This run uses the IHP SG13G2 PDK with a modified .lib file. The gates' delay, capacitance and power values were changed, so the results differ from those of the original IHP SG13G2. The other PDK files (.lef, .gds, wire RC) are unchanged.

[src/rtl/ntt_pipe_sched.sv]
// Sequencer for a single-path-delay-feedback NTT/INTT pipeline: accepts one polynomial
// and derives per-stage enables and switch selects from one global advance counter.
module ntt_pipe_sched #(
  parameter int unsigned STAGES  = 7,
  parameter int unsigned MUL_LAT = 3,
  parameter int unsigned CNT_W   = $clog2((1 << (STAGES + 1)) + STAGES * MUL_LAT) + 1
) (
  input  logic              clk,
  input  logic              rst,
  input  logic              start,
  input  logic              mode,
  input  logic              in_valid,
  output logic              in_ready,
  output logic [STAGES-1:0] stage_en,
  output logic [STAGES-1:0] stage_sel,
  output logic              busy,
  output logic              done
);

  localparam int unsigned NB = 1 << STAGES;
  // Sum of stage delays is mode independent, so the final count is a constant.
  localparam int unsigned T_END = 2 * NB - 2 + (STAGES - 1) * MUL_LAT;

  typedef enum logic [1:0] {StIdle, StFeed, StDrain, StDone} state_e;

  state_e           state_q, state_d;
  logic [CNT_W-1:0] t_q, t_d;
  logic             mode_q, mode_d;
  logic             adv;

  always_ff @(posedge clk or posedge rst) begin
    if (rst) begin
      state_q <= StIdle;
      t_q     <= '0;
      mode_q  <= 1'b0;
    end else begin
      state_q <= state_d;
      t_q     <= t_d;
      mode_q  <= mode_d;
    end
  end

  always_comb begin
    state_d  = state_q;
    t_d      = t_q;
    mode_d   = mode_q;
    in_ready = 1'b0;
    busy     = 1'b0;
    done     = 1'b0;
    adv      = 1'b0;
    unique case (state_q)
      StIdle: begin
        if (start) begin
          state_d = StFeed;
          mode_d  = mode;
          t_d     = '0;
        end
      end
      StFeed: begin
        in_ready = 1'b1;
        busy     = 1'b1;
        adv      = in_valid;
        if (in_valid) begin
          t_d = t_q + 1'b1;
          // During FEED t equals the number of beats already accepted.
          if (t_q == CNT_W'(NB - 1)) state_d = StDrain;
        end
      end
      StDrain: begin
        busy = 1'b1;
        adv  = 1'b1;
        t_d  = t_q + 1'b1;
        if (t_q == CNT_W'(T_END)) state_d = StDone;
      end
      StDone: begin
        done    = 1'b1;
        state_d = StIdle;
      end
      default: state_d = StIdle;
    endcase
  end

  logic [CNT_W-1:0] dly [STAGES];
  logic [CNT_W-1:0] off [STAGES];

  always_comb begin : stage_ctrl
    logic [CNT_W-1:0] acc;
    logic [CNT_W-1:0] cnt;
    logic             act;
    acc       = '0;
    cnt       = '0;
    act       = 1'b0;
    stage_en  = '0;
    stage_sel = '0;
    for (int s = 0; s < STAGES; s++) begin
      dly[s] = mode_q ? (CNT_W'(1) << s) : (CNT_W'(1) << (STAGES - 1 - s));
      off[s] = acc;
      acc    = acc + dly[s] + CNT_W'(MUL_LAT);
      cnt    = t_q - off[s];
      act    = busy && (t_q >= off[s]) && (t_q < off[s] + CNT_W'(NB) + dly[s]);
      stage_en[s]  = adv & act;
      // dly is a power of two, so masking picks bit log2(dly) of the local count.
      stage_sel[s] = act & (|(cnt & dly[s]));
    end
  end

endmodule

[config.mk]
export PLATFORM = ihp-sg13g2
export DESIGN_NAME = ntt_pipe_sched
export DESIGN_NICKNAME = d
export VERILOG_FILES = /design/src/rtl/ntt_pipe_sched.sv
export SDC_FILE = /design/constraint.sdc
export NUM_CORES = 1
export LEC_CHECK = 0
export BUFFER_PORTS_ARGS = -buffer_cell sg13g2_buf_2
export CAP_MARGIN = 10
export CORE_MARGIN = 35
export CORE_UTILIZATION = 35
export CTS_BUF_LIST = sg13g2_buf_16
export DETAILED_ROUTE_END_ITERATION = 16
export GPL_ROUTABILITY_DRIVEN = 0
export GPL_TIMING_DRIVEN = 0
export LIB_FILES = /design/modified/sg13g2_stdcell_typ_1p20V_25C.lib
export PLACE_DENSITY = 0.57
export SYNTH_ARGS = -nofsm -noshare
export SYNTH_HDL_FRONTEND = slang
export SYNTH_SLANG_ARGS = --single-unit
[constraint.sdc]
create_clock -name clk -period 4.4 [get_ports clk]
set_clock_uncertainty 0.2 [all_clocks]
set_input_delay 0.44 -clock clk [delete_from_list [all_inputs] [get_ports clk]]
set_output_delay 0.44 -clock clk [all_outputs]
set_load 0.1 [all_outputs]
[ihp-sg13g2_excerpts/config.mk]
# From ihp-sg13g2/config.mk (excerpt)
# The design's config.mk overrides what is set with ?=.
export DONT_USE_CELLS += \
sg13g2_lgcp_1 \
sg13g2_sighold \
sg13g2_slgcp_1 \
sg13g2_dfrbp_2
export MIN_ROUTING_LAYER    ?= Metal2
export MAX_ROUTING_LAYER    ?= Metal5
[ihp-sg13g2_excerpts/tech.lef]
# From ihp-sg13g2/lef/sg13g2_tech.lef (excerpt)
LAYER Metal1
  TYPE ROUTING ;
  DIRECTION HORIZONTAL ;
  PITCH 0.42 ;
  WIDTH 0.16 ;
END Metal1
LAYER Metal2
  TYPE ROUTING ;
  DIRECTION VERTICAL ;
  PITCH 0.48 ;
  WIDTH 0.20 ;
END Metal2
LAYER Metal3
  TYPE ROUTING ;
  DIRECTION HORIZONTAL ;
  PITCH 0.42 ;
  WIDTH 0.20 ;
END Metal3
LAYER Metal4
  TYPE ROUTING ;
  DIRECTION VERTICAL ;
  PITCH 0.48 ;
  WIDTH 0.20 ;
END Metal4
LAYER Metal5
  TYPE ROUTING ;
  DIRECTION HORIZONTAL ;
  PITCH 0.42 ;
  WIDTH 0.20 ;
END Metal5
# From ihp-sg13g2/lef/sg13g2_stdcell.lef (excerpt)
SITE CoreSite
  CLASS CORE ;
  SIZE 0.48 BY 3.78 ;
END CoreSite
[ihp-sg13g2_excerpts/setRC.tcl]
# From ihp-sg13g2/setRC.tcl (excerpt)
# kohm/um and pF/um, for estimates until the routed wires are extracted.
set_layer_rc -layer Metal2 -resistance 2.53519E-03 -capacitance 1.69121E-04
set_layer_rc -layer Metal3 -resistance 1.54329E-03 -capacitance 1.82832E-04
set_layer_rc -layer Metal4 -resistance 6.31424E-04 -capacitance 1.66454E-04
set_layer_rc -layer Metal5 -resistance 6.84051E-04 -capacitance 8.57431E-05
set_wire_rc -signal -resistance 2.07259E-03 -capacitance 1.73072E-04
set_wire_rc -clock -resistance 2.48603E-03 -capacitance 1.44812E-04
[ihp-sg13g2_excerpts/modified/cells.lib]
/* Modified .lib (not the original IHP SG13G2 values) */
/* An excerpt, not the whole library; the values are the modified ones that the flow read. Cells:
   for some kinds of gate, the type with the most instances after synthesis of run 1. Some cells of
   the worst setup path after synthesis of run 1 are included. Delay tables are given for some arcs
   of that path, cut to the rows and columns near its slews and loads. Of an arc's conditions, only
   those that set its delay on the path are kept. Further tables are examples, with their first few
   index points only. Everything else is left out. */
/* /design/modified/sg13g2_stdcell_typ_1p20V_25C.lib (modified) */
library (sg13g2_stdcell_typ_1p20V_25C) {
  delay_model : table_lookup;
  capacitive_load_unit (1,pf);
  leakage_power_unit : "1pW";
  time_unit : "1ns";
  voltage_unit : "1V";
  nom_voltage : 1.2;
  power_lut_template (POWER_7x7ds1) {
    variable_1 : input_transition_time;
    variable_2 : total_output_net_capacitance;
  }
  lu_table_template (TIMING_DELAY_7x7ds1) {
    variable_1 : input_net_transition;
    variable_2 : total_output_net_capacitance;
  }
  power_lut_template (passive_POWER_7x1ds1) {
    variable_1 : input_transition_time;
  }
  cell (sg13g2_a21oi_1) {
    area : 9.072;
    cell_leakage_power : 139.662;
    pin (Y) {
      direction : "output";
      function : "!((A1*A2)+B1)";
      max_capacitance : 0.3;
      timing () {
        related_pin : "A1";
        timing_sense : negative_unate;
        timing_type : combinational;
        cell_rise (TIMING_DELAY_7x7ds1) {
          index_1 ("0.0186, 0.0966, 0.174");
          index_2 ("0.001, 0.0234, 0.039");
          values ( \
            "0.0520703, 0.19836, 0.298297", \
            "0.0806391, 0.23439, 0.334797", \
            "0.0962776, 0.264682, 0.366367" \
          );
        }
      }
      internal_power () {
        related_pin : "B1";
        rise_power (POWER_7x7ds1) {
          index_1 ("0.0186, 0.0966");
          index_2 ("0.001, 0.0234");
          values ( \
            "0.00176382, 0.00211574", \
            "0.00171707, 0.00192001" \
          );
        }
      }
    }
    pin (A1) {
      direction : "input";
      capacitance : 0.00325503;
    }
    pin (A2) {
      direction : "input";
      capacitance : 0.00329345;
    }
    pin (B1) {
      direction : "input";
      capacitance : 0.00310855;
    }
  }
  cell (sg13g2_and2_1) {
    area : 9.072;
    cell_leakage_power : 183.021;
    pin (X) {
      direction : "output";
      function : "(A*B)";
      max_capacitance : 0.3;
      timing () {
        related_pin : "A";
        timing_sense : positive_unate;
        timing_type : combinational;
        cell_rise (TIMING_DELAY_7x7ds1) {
          index_1 ("0.0186, 0.0966");
          index_2 ("0.001, 0.0234");
          values ( \
            "0.0682864, 0.139134", \
            "0.101442, 0.173292" \
          );
        }
      }
    }
    pin (A) {
      direction : "input";
      capacitance : 0.00226288;
    }
    pin (B) {
      direction : "input";
      capacitance : 0.00225715;
    }
  }
  cell (sg13g2_buf_1) {
    area : 7.2576;
    cell_leakage_power : 124.658;
    pin (X) {
      direction : "output";
      function : "A";
      max_capacitance : 0.3;
      timing () {
        related_pin : "A";
        timing_sense : positive_unate;
        timing_type : combinational;
        cell_rise (TIMING_DELAY_7x7ds1) {
          index_1 ("0.0186, 0.0966");
          index_2 ("0.001, 0.0234, 0.039");
          values ( \
            "0.0591441, 0.137225, 0.18908", \
            "0.0987394, 0.177581, 0.229521" \
          );
        }
      }
    }
    pin (A) {
      direction : "input";
      capacitance : 0.0026708;
    }
  }
  cell (sg13g2_dfrbpq_1) {
    area : 48.9888;
    cell_leakage_power : 510.516;
    pin (Q) {
      direction : "output";
      function : "IQ";
      max_capacitance : 0.3;
      timing () {
        related_pin : "CLK";
        timing_sense : non_unate;
        timing_type : rising_edge;
        cell_rise (TIMING_DELAY_7x7ds1) {
          index_1 ("0.0186, 0.0966, 0.174");
          index_2 ("0.0234, 0.039, 0.0648");
          values ( \
            "0.228203, 0.272818, 0.346844", \
            "0.267493, 0.312228, 0.385885", \
            "0.293807, 0.338531, 0.412177" \
          );
        }
      }
    }
    pin (CLK) {
      direction : "input";
      capacitance : 0.00271429;
      internal_power () {
        rise_power (passive_POWER_7x1ds1) {
          index_1 ("0.0186, 0.0966");
          values ( \
            "0.00817463, 0.00788877" \
          );
        }
      }
    }
    pin (D) {
      direction : "input";
      capacitance : 0.00139123;
    }
    pin (RESET_B) {
      direction : "input";
      capacitance : 0.00498493;
    }
    ff (IQ,IQN) {
      clear : "RESET_B'";
      clocked_on : "CLK";
      next_state : "D";
    }
  }
  cell (sg13g2_inv_1) {
    area : 5.4432;
    cell_leakage_power : 73.0837;
    pin (Y) {
      direction : "output";
      function : "!(A)";
      max_capacitance : 0.3;
      timing () {
        related_pin : "A";
        timing_sense : negative_unate;
        timing_type : combinational;
        cell_rise (TIMING_DELAY_7x7ds1) {
          index_1 ("0.0186, 0.0966, 0.174");
          index_2 ("0.001, 0.0234, 0.039");
          values ( \
            "0.0331092, 0.136684, 0.206301", \
            "0.0641318, 0.20508, 0.277471", \
            "0.0796295, 0.259258, 0.340092" \
          );
        }
      }
    }
    pin (A) {
      direction : "input";
      capacitance : 0.00246601;
    }
  }
  cell (sg13g2_mux2_1) {
    area : 18.144;
    cell_leakage_power : 396.606;
    pin (X) {
      direction : "output";
      function : "(!S*A0)+(S*A1)";
      max_capacitance : 0.3;
      timing () {
        related_pin : "A0";
        timing_sense : positive_unate;
        timing_type : combinational;
        cell_rise (TIMING_DELAY_7x7ds1) {
          index_1 ("0.0186, 0.0966, 0.174");
          index_2 ("0.001, 0.0234");
          values ( \
            "0.0940926, 0.1782", \
            "0.136389, 0.220893", \
            "0.165171, 0.250739" \
          );
        }
      }
    }
    pin (A0) {
      direction : "input";
      capacitance : 0.00236347;
    }
    pin (A1) {
      direction : "input";
      capacitance : 0.00245192;
    }
    pin (S) {
      direction : "input";
      capacitance : 0.00429276;
    }
  }
  cell (sg13g2_nand2_1) {
    area : 7.2576;
    cell_leakage_power : 108.869;
    pin (Y) {
      direction : "output";
      function : "!(A*B)";
      max_capacitance : 0.3;
      timing () {
        related_pin : "A";
        timing_sense : negative_unate;
        timing_type : combinational;
        cell_rise (TIMING_DELAY_7x7ds1) {
          index_1 ("0.0186, 0.0966");
          index_2 ("0.001, 0.0234, 0.039");
          values ( \
            "0.0313508, 0.119867, 0.179532", \
            "0.0603137, 0.178728, 0.240522" \
          );
        }
      }
    }
    pin (A) {
      direction : "input";
      capacitance : 0.00331882;
    }
    pin (B) {
      direction : "input";
      capacitance : 0.00342484;
    }
  }
  cell (sg13g2_nor2_1) {
    area : 7.2576;
    cell_leakage_power : 121.068;
    pin (Y) {
      direction : "output";
      function : "!(A+B)";
      max_capacitance : 0.3;
    }
    pin (A) {
      direction : "input";
      capacitance : 0.00282783;
    }
    pin (B) {
      direction : "input";
      capacitance : 0.00271473;
    }
  }
  cell (sg13g2_nor3_1) {
    area : 9.072;
    pin (Y) {
      direction : "output";
      function : "!(A+B+C)";
      max_capacitance : 0.3;
      timing () {
        related_pin : "A";
        timing_sense : negative_unate;
        timing_type : combinational;
        cell_rise (TIMING_DELAY_7x7ds1) {
          index_1 ("0.0186, 0.0966, 0.174");
          index_2 ("0.0648, 0.108");
          values ( \
            "1.04555, 1.66439", \
            "1.09245, 1.71224", \
            "1.12852, 1.74845" \
          );
        }
      }
    }
    pin (A) {
      direction : "input";
      capacitance : 0.00280021;
    }
    pin (B) {
      direction : "input";
      capacitance : 0.0028107;
    }
    pin (C) {
      direction : "input";
      capacitance : 0.00269585;
    }
  }
  cell (sg13g2_o21ai_1) {
    area : 9.072;
    cell_leakage_power : 207.69;
    pin (Y) {
      direction : "output";
      function : "!((A1+A2)*B1)";
      max_capacitance : 0.3;
      timing () {
        related_pin : "B1";
        timing_sense : negative_unate;
        timing_type : combinational;
        when : "(!A1 * A2)";
        cell_fall (TIMING_DELAY_7x7ds1) {
          index_1 ("0.0966, 0.174");
          index_2 ("0.001, 0.0234");
          values ( \
            "0.0528583, 0.169852", \
            "0.0642272, 0.204618" \
          );
        }
      }
      internal_power () {
        related_pin : "B1";
        rise_power (POWER_7x7ds1) {
          index_1 ("0.0186, 0.0966, 0.174");
          index_2 ("0.001, 0.0234");
          values ( \
            "0.0014327, 0.00186716", \
            "0.00130295, 0.00166749", \
            "0.00142839, 0.00154511" \
          );
        }
      }
    }
    pin (A1) {
      direction : "input";
      capacitance : 0.003911;
    }
    pin (A2) {
      direction : "input";
      capacitance : 0.0038751;
    }
    pin (B1) {
      direction : "input";
      capacitance : 0.00372317;
    }
  }
  cell (sg13g2_or2_1) {
    area : 9.072;
    cell_leakage_power : 171.194;
    pin (X) {
      direction : "output";
      function : "(A+B)";
      max_capacitance : 0.3;
      timing () {
        related_pin : "A";
        timing_sense : positive_unate;
        timing_type : combinational;
        cell_rise (TIMING_DELAY_7x7ds1) {
          index_1 ("0.0186, 0.0966");
          index_2 ("0.001, 0.0234");
          values ( \
            "0.0665127, 0.144362", \
            "0.110366, 0.188833" \
          );
        }
      }
    }
    pin (A) {
      direction : "input";
      capacitance : 0.00237;
    }
    pin (B) {
      direction : "input";
      capacitance : 0.00220524;
    }
  }
  cell (sg13g2_xnor2_1) {
    area : 14.5152;
    cell_leakage_power : 370.057;
    pin (Y) {
      direction : "output";
      function : "!(A^B)";
      max_capacitance : 0.3;
    }
    pin (A) {
      direction : "input";
      capacitance : 0.00466609;
    }
    pin (B) {
      direction : "input";
      capacitance : 0.0042233;
    }
  }
  cell (sg13g2_xor2_1) {
    area : 14.5152;
    pin (X) {
      direction : "output";
      function : "(A^B)";
      max_capacitance : 0.3;
      timing () {
        related_pin : "A";
        timing_sense : positive_unate;
        timing_type : combinational;
        when : "!B";
        cell_rise (TIMING_DELAY_7x7ds1) {
          index_1 ("0.0966, 0.174, 0.3294");
          index_2 ("0.0648, 0.108");
          values ( \
            "0.785021, 1.19153", \
            "0.824565, 1.23143", \
            "0.882555, 1.28928" \
          );
        }
      }
    }
    pin (A) {
      direction : "input";
      capacitance : 0.00476857;
    }
    pin (B) {
      direction : "input";
      capacitance : 0.00426256;
    }
  }
}
(results with the modified .lib)
Word level (Yosys, flattened, before mapping)
Index checks and enable logic that the tools add are counted.
Storage, ports and cells
  register bits after elaboration: 13
  bits in latches: 0
  bits in writable memories: 0
  memory bits (read-only): 0
  input bits: 5
  output and inout port bits: 17
  logic and storage cells: 119
  memories: 0
Operators by class
  add/subtract/negate cells: 31
  multiply operators: 0
  divide/modulo/power cells: 0
  $lt $le $gt $ge: 13
  eq/ne operators: 9
  shift-type cells: 0
  multiplexer cells: 18
  bitwise operators: 20
  reduce and logical (&&, ||, !) cells: 25
Operators by type and width (number)
  less-than comparator 10 bit: 6
  OR reduction 10 bit: 6
  adder 10 x 8 -> 10 bit (second input constant): 5
  greater-or-equal comparator 10 bit: 5
  adder 10 x 2 -> 10 bit (second input constant): 4
  adder 10 x 5 -> 10 bit: 4
  subtractor 10 bit: 4
  one-hot mux 10 bit (3 select lines): 1
  adder 10 x 4 -> 10 bit (second input constant): 2
  adder 10 x 6 -> 10 bit: 2
  bitwise AND 10 x 5 -> 10 bit: 2
  bitwise AND 10 x 6 -> 10 bit: 2
  bitwise AND 10 x 7 -> 10 bit: 2
  two-way mux 10 bit: 2
  bitwise AND 1 bit: 14
  two-way mux 7 bit: 2
  logical AND 1 bit: 13
  two-way mux 6 bit: 2
  adder 10 x 1 -> 10 bit (second input constant): 1
  adder 10 x 7 -> 10 bit: 1
  adder 9 x 2 -> 10 bit (second input constant): 1
  adder 9 x 6 -> 10 bit: 1
  == test 10 x 7 -> 1 bit (second input constant): 1
  == test 10 x 9 -> 1 bit (second input constant): 1
  other kinds (22): 32

Longest topological paths before layout
Gate-level depths: netlist of run 1.
  depth in word-level cells: 17
  mapped depth: 7
  depth with buffers taken out: 5

Least setup slack after synthesis of run 1
OpenSTA, ideal clock, no wires.
  path type: register to output
  start: register state_q[0]
  end: output port stage_sel[3]
  data arrival time: 3719 ps
  required time: 3760 ps
  setup slack: 41 ps
  stages on the path, launching flop included: 5
  buffers on the path: 0
  cell sequence: dfrbpq_1 -> xor2_1 -> nor2b_2 -> o21ai_1 -> nor3_1
On the way
  word-level cells in the longest chain between the ends: 6
  elaborated cells on any way between the ends: 7
  classes of those cells: 2 x eq/ne; 1 x mux; 1 x bitwise; 3 x reduce/logical
RTL lines
  start: declaration: RTL line 26  | state_e state_q, state_d;
  start signal: assignment: RTL line 33  | state_q <= StIdle;
  start signal: assignment: RTL line 37  | state_q <= state_d;
  == test 2 bit / == test 2 x 1 -> 1 bit (equally long branches): RTL line 51  | unique case (state_q)
  OR reduction 2 bit (no source line) *
  two-way mux 1 bit *: RTL line 51
  via busy: RTL line 16  | output logic busy,
  logical AND 1 bit * (2 in a row): RTL line 100  | act = busy && (t_q >= off[s]) && (t_q < off[s] + CNT_W'(NB) + dly[s]);
  bitwise AND 1 bit *: RTL line 103  | stage_sel[s] = act & (|(cnt & dly[s]));
  end: declaration: RTL line 15  | output logic [STAGES-1:0] stage_sel,
Mark *: on every way through the listed nets, which the timed path passes. The rest lies on a longest branch.

Worst setup path after layout of run 1
  start: register t_q[2]
  end: output port stage_en[4]
On the way
  word-level cells in the longest chain between the ends: 4
  elaborated cells on any way between the ends: 5
  classes of those cells: 2 x order compare; 1 x bitwise; 2 x reduce/logical
RTL lines
  start: declaration: RTL line 27  | logic [CNT_W-1:0] t_q, t_d;
  start signal: assignment: RTL line 38  | t_q <= t_d;
  greater-or-equal comparator 10 bit: RTL line 100
  logical AND 1 bit: RTL line 100
  logical AND 1 bit *: RTL line 100
  bitwise AND 1 bit *: RTL line 101  | stage_en[s] = adv & act;
  end: declaration: RTL line 14  | output logic [STAGES-1:0] stage_en,
Mark *: on every way between the ends. The rest lies on a longest branch, timed or not.

Cells and area after synthesis of run 1, for the excerpt's cell types
Cells by type
  o21ai_1: number 36, area of all instances 326.6 µm²
  a21oi_1: number 29, area of all instances 263.1 µm²
  nor2_1: number 19, area of all instances 137.9 µm²
  nand2_1: number 18, area of all instances 130.6 µm²
  buf_1: number 17, area of all instances 123.4 µm²
  dfrbpq_1: number 13, area of all instances 636.9 µm²
  and2_1: number 11, area of all instances 99.8 µm²
  nor3_1: number 11, area of all instances 99.8 µm²
  inv_1: number 10, area of all instances 54.4 µm²
  or2_1: number 6, area of all instances 54.4 µm²
  xnor2_1: number 5, area of all instances 72.6 µm²
  mux2_1: number 1, area of all instances 18.1 µm²
  xor2_1: number 1, area of all instances 14.5 µm²
  other types (16): number 77, area of all instances 852.6 µm²
  all cells: number 254, area of all instances 2884.7 µm²

Slew, load and delay along the worst setup path after synthesis of run 1
OpenSTA, ideal clock, no wires.
Start of the path
  path type: register to output
  launch clock arrival: 0.0000 ns
Arcs
  dfrbpq_1: timing arc CLK to Q, transitions rise to rise, slew at the input 0.0000 ns, fanout 8, load capacitance 0.0262 pF, cell delay 0.2270 ns
  xor2_1: timing arc A to X, transitions rise to rise, slew at the input 0.1179 ns, fanout 3, load capacitance 0.1061 pF, cell delay 1.1848 ns
  nor2b_2: timing arc B_N to Y, transitions rise to rise, slew at the input 1.4480 ns, fanout 4, load capacitance 0.0134 pF, cell delay 0.5826 ns
  o21ai_1: timing arc B1 to Y, transitions rise to fall, slew at the input 0.1602 ns, fanout 4, load capacitance 0.0113 pF, cell delay 0.1249 ns
  nor3_1: timing arc A to Y, transitions fall to rise, slew at the input 0.1015 ns, fanout 1, load capacitance 0.1000 pF, cell delay 1.5997 ns
End of the path
  data arrival time: 3.7189 ns
  required time: 3.7600 ns
  setup slack: 0.0411 ns

(results with the modified .lib)
==> results of run 1 <==
-- critical path: cells and delay by family (launching register included) --
family / cells / cell delay (ns)
buf+inv: 5 / 1.08
compound gates: 4 / 0.54
simple gates: 1 / 0.12
flops: 1 / 0.26
-- logic make-up after synthesis --
family	count (synthesis)
AO/OA/AOI/OAI	82
flip-flops	13
multiplexers	1
buffers and inverters	31
XOR/XNOR	6
AND/OR/NAND/NOR	121
-- flip-flops by register name (all words and copies together), names as in the netlist --
| name | count |
|---|---|
| t_q | 10 |
| mode_q | 1 |
| state_q | 2 |
-- final timing paths --
| kind | from | endpoint | slack, ns | cells past startpoint |
|---|---|---|---|---|
| min in group asynchronous | rst | t_q[2] | 0.60 | 3 |
| max | t_q[2] | stage_en[4] | 1.62 | 10 |
| min | state_q[0] | state_q[0] | 0.20 | 1 |
| max in group asynchronous | rst | mode_q | 3.29 | 3 |
| max reg2reg | t_q[0] | t_q[8] | 2.35 | 7 |
| min reg2reg | state_q[0] | state_q[0] | 0.20 | 1 |
-- metal layers --
| layer | part of all wire | global-route usage | vias to the layer above |
|---|---|---|---|
| Metal1 | - | - | 1013 |
| Metal2 | 0.47 | 0.1004 | 982 |
| Metal3 | 0.47 | 0.07190 | 72 |
| Metal4 | 0.056 | 0.001016 | 0 |
| Metal5 | 0 | 0 | - |
-- synthesized netlist by cell type, drive strengths merged --
cell	number
a21o	4
nand2b	10
nand2	18
and4	1
inv	10
a221oi	8
o21ai	36
or2	6
or4	1
nor2b	11
mux2	1
a21oi	29
or3	2
nand3b	5
nand4	5
a22oi	5
xor2	1
buf	21
nor3	13
xnor2	5
nand3	12
nor2	19
nor4	3
dfrbpq	13
and2	11
and3	4
-- through the flow --
step | cell area (um2) | utilization | worst slack (ns) | cells
floorplan | 2885 | - | 0.04109 | 254
global placement | 3075 | 0.3899 | 1.886 | 275
detailed placement | 3250 | 0.4120 | 1.828 | 299
CTS | 3391 | 0.4300 | 1.640 | 303
global route | 3391 | 0.4300 | 1.461 | 303
finish | 3391 | 0.4300 | 1.618 | 303
-- power by group through the flow --
stage	clock network, uW	registers [uW]	logic (uW)
5_1_grt	121	162	558
3_5_place_dp	0	160	508
6_report	115	160	517
2_1_floorplan	0	157	371
3_3_place_gp	0	167	481
4_1_cts	117	160	512
-- area by class of cell --
class | count | area (um2) | share of cell area
Multi-Input combinational cell | 210 | 2034 | 0.5998
Timing Repair Buffer | 45 | 364.7 | 0.1075
Clock buffer | 3 | 136.1 | 0.04013
Buffer | 21 | 159.7 | 0.04708
Sequential cell | 13 | 636.9 | 0.1878
Inverter | 10 | 54.43 | 0.01605
Clock inverter | 1 | 5.443 | 0.001605
==> results.tsv, run 1 <==
stage	metric	value	unit
outcome	status	finished, final reports clean	
floorplan	rows	23	
floorplan	core_area	7887	um2
logic_synthesis	synth-simple-area-share	0.3874	
worst_setup_path	slowest_stage	dfrbpq_1	
place	portBuffers	21	
power	sw_frac_of_total	0.5540	
logic_synthesis	synth.top_cells.by_area	dfrbpq_1, o21ai_1, a21oi_1	
logic_synthesis	yosys_warnings	1	
worst_setup_path	startpoint_type	flop	
clocking	cts_root_buf	buf_16	
finish	drive_gt1_frac	0.1056	
timing	maxSlewHeadroom	0.7718	
clocking	htreeDepth	1	
finish	diodes	0	
clocking	cts.sinks	13	
logic_synthesis	synth_nets	259	
worst_setup_path	critPathCaptureType	output port	
clocking	clock_latency	0.15	ns
grt	grt_first_pass_wirelength	13080	um
power	ir_worst_vdd	1619	uV
floorplan	die_x	160.8	um
power	power_frac_seq	0.202	
worst_setup_path	critical_path_required	3.76	ns
power	internal_power	352.8	uW
logic_synthesis	ys_seq_area_frac	0.2208	
floorplan	pin_count	22	
logic_synthesis	synth_mux_area_frac	0.006290	
drt	drc	0	
finish	nFillCells	537	
drt	dr_total_vias	2067	
finish	final_cell_mix	buf_1, o21ai_1, a21oi_1	
worst_setup_path	crit_fanout	8	
finish	final_common_cell	buf_1	
worst_setup_path	crit_chain	buf_1 > buf_1 > buf_1 > buf_1 > a21oi_1 > o21ai_1 > a221oi_1 > a21oi_1 > and2_1 > buf_2	
timing	finalSetupViolations	0	
clocking	path_clk_slew	0.03	ns
grt	grt_start_max_net_pins	9	
timing	period_share	0.6323	
drt	wl	8474	um
timing	rsz0062_at_grt	no	
logic_synthesis	synthDistinctLibCells	29	
floorplan	die_h	160.8	um
logic_synthesis	synth_area_leader_cell	dfrbpq_1	
drt	routed_via_density	6.822	
grt	grt_pass1_vias	1988	
timing	drv_fanout	0	
timing	drv_slew	0	
floorplan	dieArea	25850	um2
drt	metal3_wirelength	3988	um
drt	first_pass_iters	4	
logic_synthesis	yosysTopAreaCellShare	0.2208	
power	p_total	791.6	uW
timing	tightest_slew	0.5722	ns
power	p_leak	0.2742	uW
clocking	postCtsSetupBuffers	0	
floorplan	start_util	0.3658	
finish	area.growth.synth_to_final	17.55	%
finish	final_nets	309	
grt	globalRouteOverflowTotal	0	
power	power_density	233.4	nW/um2
timing	hold_slack	0.2012	ns
power	p_comb_frac	0.653	
worst_setup_path	crit_path_frequent_cell	buf_1	
clocking	cts-hold-fix-buffers	0	
clocking	cts_buffer_depth	2	
power	clock_power_share	0.146	
drt	wl_metal4	473	um
timing	finalHoldViolations	0	
worst_setup_path	arrival	2.14	ns
worst_setup_path	critical_path_class	reg2out	
clocking	cts_tree	built	
timing	fmax	0.3595	GHz
place	dp_hpwl	6861	um
clocking	post_cts_resized	0	
drt	postRouteAntennaNets	0	
floorplan	nWellTaps	0	
logic_synthesis	netlist_instances	254	
clocking	numCtsBuffers	3	
grt	antenna_found_initial	0	
logic_synthesis	syn-cell-area	2885	um2
run	drv_cap	0	
logic_synthesis	syn_area_per_cell	11.36	um2
drt	metal2_length	4012	um
timing	finalSetupTns	0	ns
grt	grt_use_total	0.04262	
power	switching_power	438.5	uW
logic_synthesis	ys_ff_latch	13	
hold_path	hp-class	reg2reg	
timing	min_period	2.782	ns
drt	initialDrtViolationCount	138	
drt	wl_per_cell	27.97	um
worst_setup_path	cp_slowest_stage_delay	0.26	ns
logic_synthesis	synth-compound-area-share	0.2811	
logic_synthesis	synth_comb_area_leader	simple AND/OR/NAND/NOR gates	
logic_synthesis	synthXorXnorAreaFrac	0.03019	
(Power assumes the default switching activity.)
==> run 2, diff against run 1 <==
- clock period: 4.4 -> 2.8 ns (I/O delays scaled with it)
(results with the modified .lib)
==> run 2 against run 1 <==
Compared with the run above: register-to-register slack got worse by 1.6 ns; sequential power grew 57%; hold slack lost 0.061 ns; combinational power is 59% higher; worst setup slack worse by 1.4 ns; highest routed layer unchanged; clock power rose by 56%; count of clock-buffer cells in the layout is the same.
==> results.tsv, run 2 (same netlist as run 1, synthesis figures left out) <==
stage	metric	value	unit	change
finish	final_nets	309		unchanged
worst_setup_path	crit_fanout	8		unchanged
worst_setup_path	slowest_stage	buf_1		
worst_setup_path	cp_slowest_stage_delay	0.26	ns	about the same
floorplan	dieArea	25850	um2	unchanged
timing	rsz0062_at_grt	no		
worst_setup_path	r2r_end	t_q[8]		
clocking	htreeDepth	1		unchanged
grt	grt_first_pass_wirelength	12830	um	-1.9%
clocking	cts_tree	built		
clocking	numCtsBuffers	3		unchanged
worst_setup_path	cp-startpoint	t_q[2]		
timing	maxSlewHeadroom	0.7766		+0.004820
outcome	status	finished, final reports clean		
finish	final_common_cell	buf_1		
drt	drc	0		unchanged
worst_setup_path	crit_path_frequent_cell	buf_1		
drt	postRouteAntennaNets	0		unchanged
timing	hold_slack	0.1404	ns	-0.06076 ns
hold_path	hp-class	in2reg		
grt	grt_start_max_net_pins	9		unchanged
clocking	cts-hold-fix-buffers	0		unchanged
drt	metal2_length	3833	um	-4.5%
grt	grt_use_total	0.04172		-0.0009012
timing	drv_fanout	0		unchanged
grt	globalRouteOverflowTotal	0		unchanged
place	dp_hpwl	6819	um	-0.60%
grt	grt_pass1_vias	2041		+2.7%
finish	top_regs	t_q: 10 flops, state_q: 2 flops, mode_q: 1 flops		
hold_path	worstHoldStart	mode		
grt	antenna_found_initial	0		unchanged
clocking	clock_latency	0.15	ns	about the same
timing	tightest_slew	0.5601	ns	-0.01209 ns
drt	wl_per_cell	27.72	um	-0.87%
run	drv_cap	0		unchanged
worst_setup_path	worstRegToRegCells	7		unchanged
worst_setup_path	arrival	2.13	ns	about the same
timing	finalSetupTns	0	ns	unchanged
timing	period_share	0.9322		
power	power_density	365.8	nW/um2	+57%
timing	finalSetupViolations	0		unchanged
worst_setup_path	critical_path_class	reg2out		
timing	drv_slew	0		unchanged
clocking	cts_root_buf	buf_16		
drt	metal3_wirelength	4065	um	+1.9%
floorplan	pin_count	22		unchanged
floorplan	core_area	7887	um2	unchanged
finish	largest_register_ffs	10		unchanged
drt	wl_metal4	501	um	+5.9%
worst_setup_path	startpoint_type	flop		
finish	area.growth.synth_to_final	18.74	%	
floorplan	rows	23		unchanged
finish	final_cell_mix	buf_1, o21ai_1, a21oi_1		
hold_path	whs_path_depth	3		+2
timing	min_period	2.610	ns	
worst_setup_path	crit_buf_inv	5		unchanged
worst_setup_path	crit_chain	buf_1 > buf_1 > buf_1 > buf_1 > a21oi_1 > o21ai_1 > a221oi_1 > a21oi_1 > and2_2 > buf_2		
hold_path	holdPathEnd	mode_q		
worst_setup_path	critical_path_required	2.32	ns	-1.44 ns
floorplan	start_util	0.3658		unchanged
finish	regMostFlops	t_q		
power	p_leak	0.2774	uW	+1.2%
worst_setup_path	regToRegSetupSlack	0.73	ns	-1.62 ns
clocking	cts_buffer_depth	2		unchanged
place	portBuffers	21		unchanged
drt	first_pass_iters	4		unchanged
floorplan	die_x	160.8	um	unchanged
clocking	cts.sinks	13		unchanged
timing	finalHoldViolations	0		unchanged
power	ir_worst_vdd	1811	uV	+12%
worst_setup_path	critPathTopFamily	buffers and inverters		
drt	dr_total_vias	2046		-1.0%
drt	initialDrtViolationCount	170		+23%
floorplan	nWellTaps	0		unchanged
finish	diodes	0		unchanged
worst_setup_path	regToRegStartpoint	t_q[0]		
drt	wl	8400	um	-0.87%
finish	utilization	0.4343		+0.004371
drt	maxUsedRoutingLayer	Metal4		
drt	routed_via_density	6.752		-1.0%
finish	drive_gt1_frac	0.1452		+0.03960
timing	fmax	0.3831	GHz	
clocking	path_clk_slew	0.03	ns	about the same
worst_setup_path	critPathCaptureType	output port		
floorplan	die_h	160.8	um	unchanged
-- run 2: cell count changes in the layout (fill, tap and decap cells not counted), moves of 2 or more --
cell      before  now
dfrbpq_1      13   11
and2_2         0    4
nor3_1        11    9
nor3_2         2    4
dfrbpq_2       0    2
and2_1        11    7
-- run 2: power by group --
group	total, uW	switching [uW]	internal (uW)
logic	823	615	208
registers	251	24.0	227
clock network	179	55.0	124
total	1250	694	559
-- run 2: what timing repair did --
item	in CTS	in global routing
endpoints found under the setup margin	0	1
gates resized for setup	0	1
setup buffers	0	0
-- run 2: per-layer routing --
metal,track usage,up-vias
Metal3,0.07337,83
Metal1,-,1009
Metal4,0.002541,0
Metal5,0,-
Metal2,0.09299,954
-- run 2: per-stage QoR --
step | cells | instance area, um2 | worst slack [ns] | total power (uW)
6_report | 303 | 3426 | 0.1898 | 1253
5_1_grt | 303 | 3426 | 0.05433 | 1335
4_1_cts | 303 | 3424 | 0.1455 | 1248
3_5_place_dp | 299 | 3282 | 0.3321 | 1062
3_3_place_gp | 275 | 3108 | 0.5104 | 1030
2_1_floorplan | 254 | 2918 | -0.7499 | 838.2
-- run 2: area by class of cell --
cell class                 instances  area [um2]
fill                             508        4462
multi-input combinational        210        2063
sequential                        13       640.5
timing repair buffer              45       364.7
buffer                            21       159.7
clock buffer                       3       136.1
inverter                          10       56.25
clock inverter                     1       5.443
-- run 2: tightest hold or removal path, cell delays in order --
cell     delay, ns
buf_2         0.07
nand2_1       0.05
o21ai_1       0.05
-- run 2: worst max-delay path by stage --
stage | to | slack, ns | depth (start not counted)
CTS | stage_sel[5] | 0.15 | 8
detailed placement | stage_sel[5] | 0.33 | 8
finish | stage_sel[4] | 0.19 | 10
global route | stage_sel[1] | 0.05 | 8
floorplan | stage_en[6] | -0.75 | 5
global placement | stage_sel[5] | 0.51 | 7
==> run 3, diff against run 2 <==
==> constraint.sdc (replaced) <==
create_clock -name clk -period 2.8 [get_ports clk]
set_clock_uncertainty 0.2 [all_clocks]
set_input_delay 0.14 -clock clk [delete_from_list [all_inputs] [get_ports clk]]
set_output_delay 0.14 -clock clk [all_outputs]
set_load 0.1 [all_outputs]
(results with the modified .lib)
==> run 3 against run 2 <==
Compared with the run above: total power is 0.30% lower; register-to-register slack hardly changed; critical path depth stayed put; via count is 0.78% higher; clock power hardly changed; sequential power hardly changed; final cell count is 0.33% higher; worst setup slack better by 0.10 ns; sequential cell count stayed put; global-route usage is 0.11 points higher; first-iteration DRC count is 17% lower.
==> results.tsv, run 3 (same netlist as run 1, synthesis figures left out) <==
stage	metric	value	unit	change
drt	initialDrtViolationCount	141		-17%
finish	drive_gt1_frac	0.1382		-0.007057
place	dp_hpwl	6765	um	-0.80%
timing	min_period	2.511	ns	-0.09965 ns
grt	globalRouteOverflowTotal	0		unchanged
clocking	cts-hold-fix-buffers	1		+1
grt	grt_start_max_net_pins	9		unchanged
clocking	cts_tree	built		
drt	dr_total_vias	2062		+0.78%
drt	wl_per_cell	27.85	um	+0.44%
clocking	path_clk_slew	0.03	ns	about the same
timing	maxSlewHeadroom	0.7805		+0.003840
timing	worst_slack	0.2894	ns	+0.09965 ns
timing	tightest_slew	0.5505	ns	-0.009629 ns
finish	regMostFlops	t_q		
finish	largest_register_ffs	10		unchanged
drt	drc	0		unchanged
run	drv_cap	0		unchanged
timing	drv_fanout	0		unchanged
finish	final_common_cell	buf_1		
finish	final_cell_mix	buf_1, o21ai_1, a21oi_1		
finish	diodes	0		unchanged
place	pre_cts_slack	0.4802	ns	+0.1482 ns
finish	area.growth.synth_to_final	19.25	%	
worst_setup_path	critPathCaptureType	output port		
worst_setup_path	arrival	2.17	ns	+0.04 ns
power	power_density	363.2	nW/um2	-0.72%
worst_setup_path	critical_path_class	reg2out		
drt	first_pass_iters	4		unchanged
clocking	cts.sinks	13		unchanged
drt	wl	8465	um	+0.77%
worst_setup_path	startpoint_type	flop		
power	p_comb_frac	0.655		-0.002
drt	postRouteAntennaNets	0		unchanged
power	clock_power_share	0.145		+0.002
finish	seq_area	640.5	um2	unchanged
grt	antenna_found_initial	0		unchanged
timing	hold_slack	0.07157	ns	-0.06884 ns
floorplan	dieArea	25850	um2	unchanged
timing	finalSetupTns	0	ns	unchanged
timing	drv_slew	0		unchanged
floorplan	die_h	160.8	um	unchanged
clocking	postCtsSetupBuffers	0		unchanged
finish	nFillCells	535		+5.3%
clocking	post_cts_resized	0		unchanged
power	internal_power	557.7	uW	-0.16%
finish	multi_input_area	2063	um2	unchanged
finish	top_regs	t_q: 10 flops, state_q: 2 flops, mode_q: 1 flops		
power	power_frac_seq	0.201		about the same
power	p_leak	0.2717	uW	-2.0%
clocking	cts_root_buf	buf_16		
clocking	cts_buffer_depth	2		unchanged
floorplan	core_area	7887	um2	unchanged
worst_setup_path	critical_path_required	2.46	ns	+0.14 ns
timing	finalHoldViolations	0		unchanged
grt	grt_use_total	0.04277		+0.001051
floorplan	rows	23		unchanged
power	sw_frac_of_total	0.5534		-0.0006056
finish	final_nets	310		+0.32%
timing	rsz0062_at_grt	no		
power	ir_worst_vdd	2340	uV	+29%
grt	grt_first_pass_wirelength	13180	um	+2.7%
timing	finalSetupViolations	0		unchanged
drt	routed_via_density	6.783		+0.45%
worst_setup_path	crit_fanout	8		unchanged
floorplan	nWellTaps	0		unchanged
hold_path	hp-class	in2reg		
power	switching_power	691.5	uW	-0.41%
floorplan	die_x	160.8	um	unchanged
timing	period_share	0.8966		-0.03559
grt	grt_pass1_vias	1995		-2.3%
floorplan	start_util	0.3658		unchanged
clocking	numCtsBuffers	3		unchanged
timing	fmax	0.3983	GHz	+4.0%
outcome	status	finished, final reports clean		
clocking	clock_latency	0.15	ns	about the same
place	portBuffers	21		unchanged
clocking	htreeDepth	1		unchanged
floorplan	pin_count	22		unchanged
## run 3: layout make-up
| class | instances | area share |
|---|---|---|
| Multi-Input combinational cell | 210 | 0.5997 |
| Clock inverter | 1 | 0.001582 |
| Timing Repair Buffer | 46 | 0.1108 |
| Inverter | 10 | 0.01582 |
| Buffer | 21 | 0.04641 |
| Sequential cell | 13 | 0.1862 |
| Clock buffer | 3 | 0.03956 |
## run 3: worst paths after layout
kind / from / end / slack (ns) / cells after the start
worst max-delay path: t_q[2] / stage_sel[4] / 0.29 / 10
worst min-delay path: in_valid / state_q[1] / 0.07 / 3
worst max register to register: t_q[4] / state_q[0] / 0.73 / 8
worst min register to register: state_q[0] / state_q[0] / 0.15 / 1
max in group asynchronous: rst / t_q[0] / 1.98 / 3
min in group asynchronous: rst / t_q[5] / 0.31 / 3
## run 3: power by group through the flow
| stage | Sequential (uW) | Combinational (uW) | Clock [uW] |
|---|---|---|---|
| 4_1_cts | 252 | 814 | 184 |
| 2_1_floorplan | 248 | 590 | 0 |
| 3_3_place_gp | 264 | 768 | 0 |
| 6_report | 251 | 818 | 181 |
| 3_5_place_dp | 253 | 808 | 0 |
| 5_1_grt | 254 | 892 | 191 |
## run 3: through the flow
stage          power, uW  cells  area, um2    util
6_report            1249    304       3440  0.4362
5_1_grt             1337    304       3440  0.4362
4_1_cts             1250    304       3440  0.4362
3_5_place_dp        1061    299       3282  0.4161
3_3_place_gp        1033    275       3108  0.3941
2_1_floorplan      837.1    254       2918       -
## run 3: critical path, stage by stage, from the launching register on
cell      delay, ns
dfrbpq_1       0.25
buf_1          0.15
buf_1          0.21
buf_1          0.18
buf_1          0.25
a21oi_1        0.14
o21ai_1        0.14
o21ai_1        0.08
a221oi_1       0.21
and2_2         0.15
buf_2          0.25
## run 3: routing by layer
layer | vias up | global-route usage | wire length [um]
Metal4 | 11 | 0.0001694 | 589
Metal3 | 99 | 0.07498 | 3980
Metal1 | 1012 | - | -
Metal5 | - | 0 | 95
Metal2 | 940 | 0.09807 | 3800
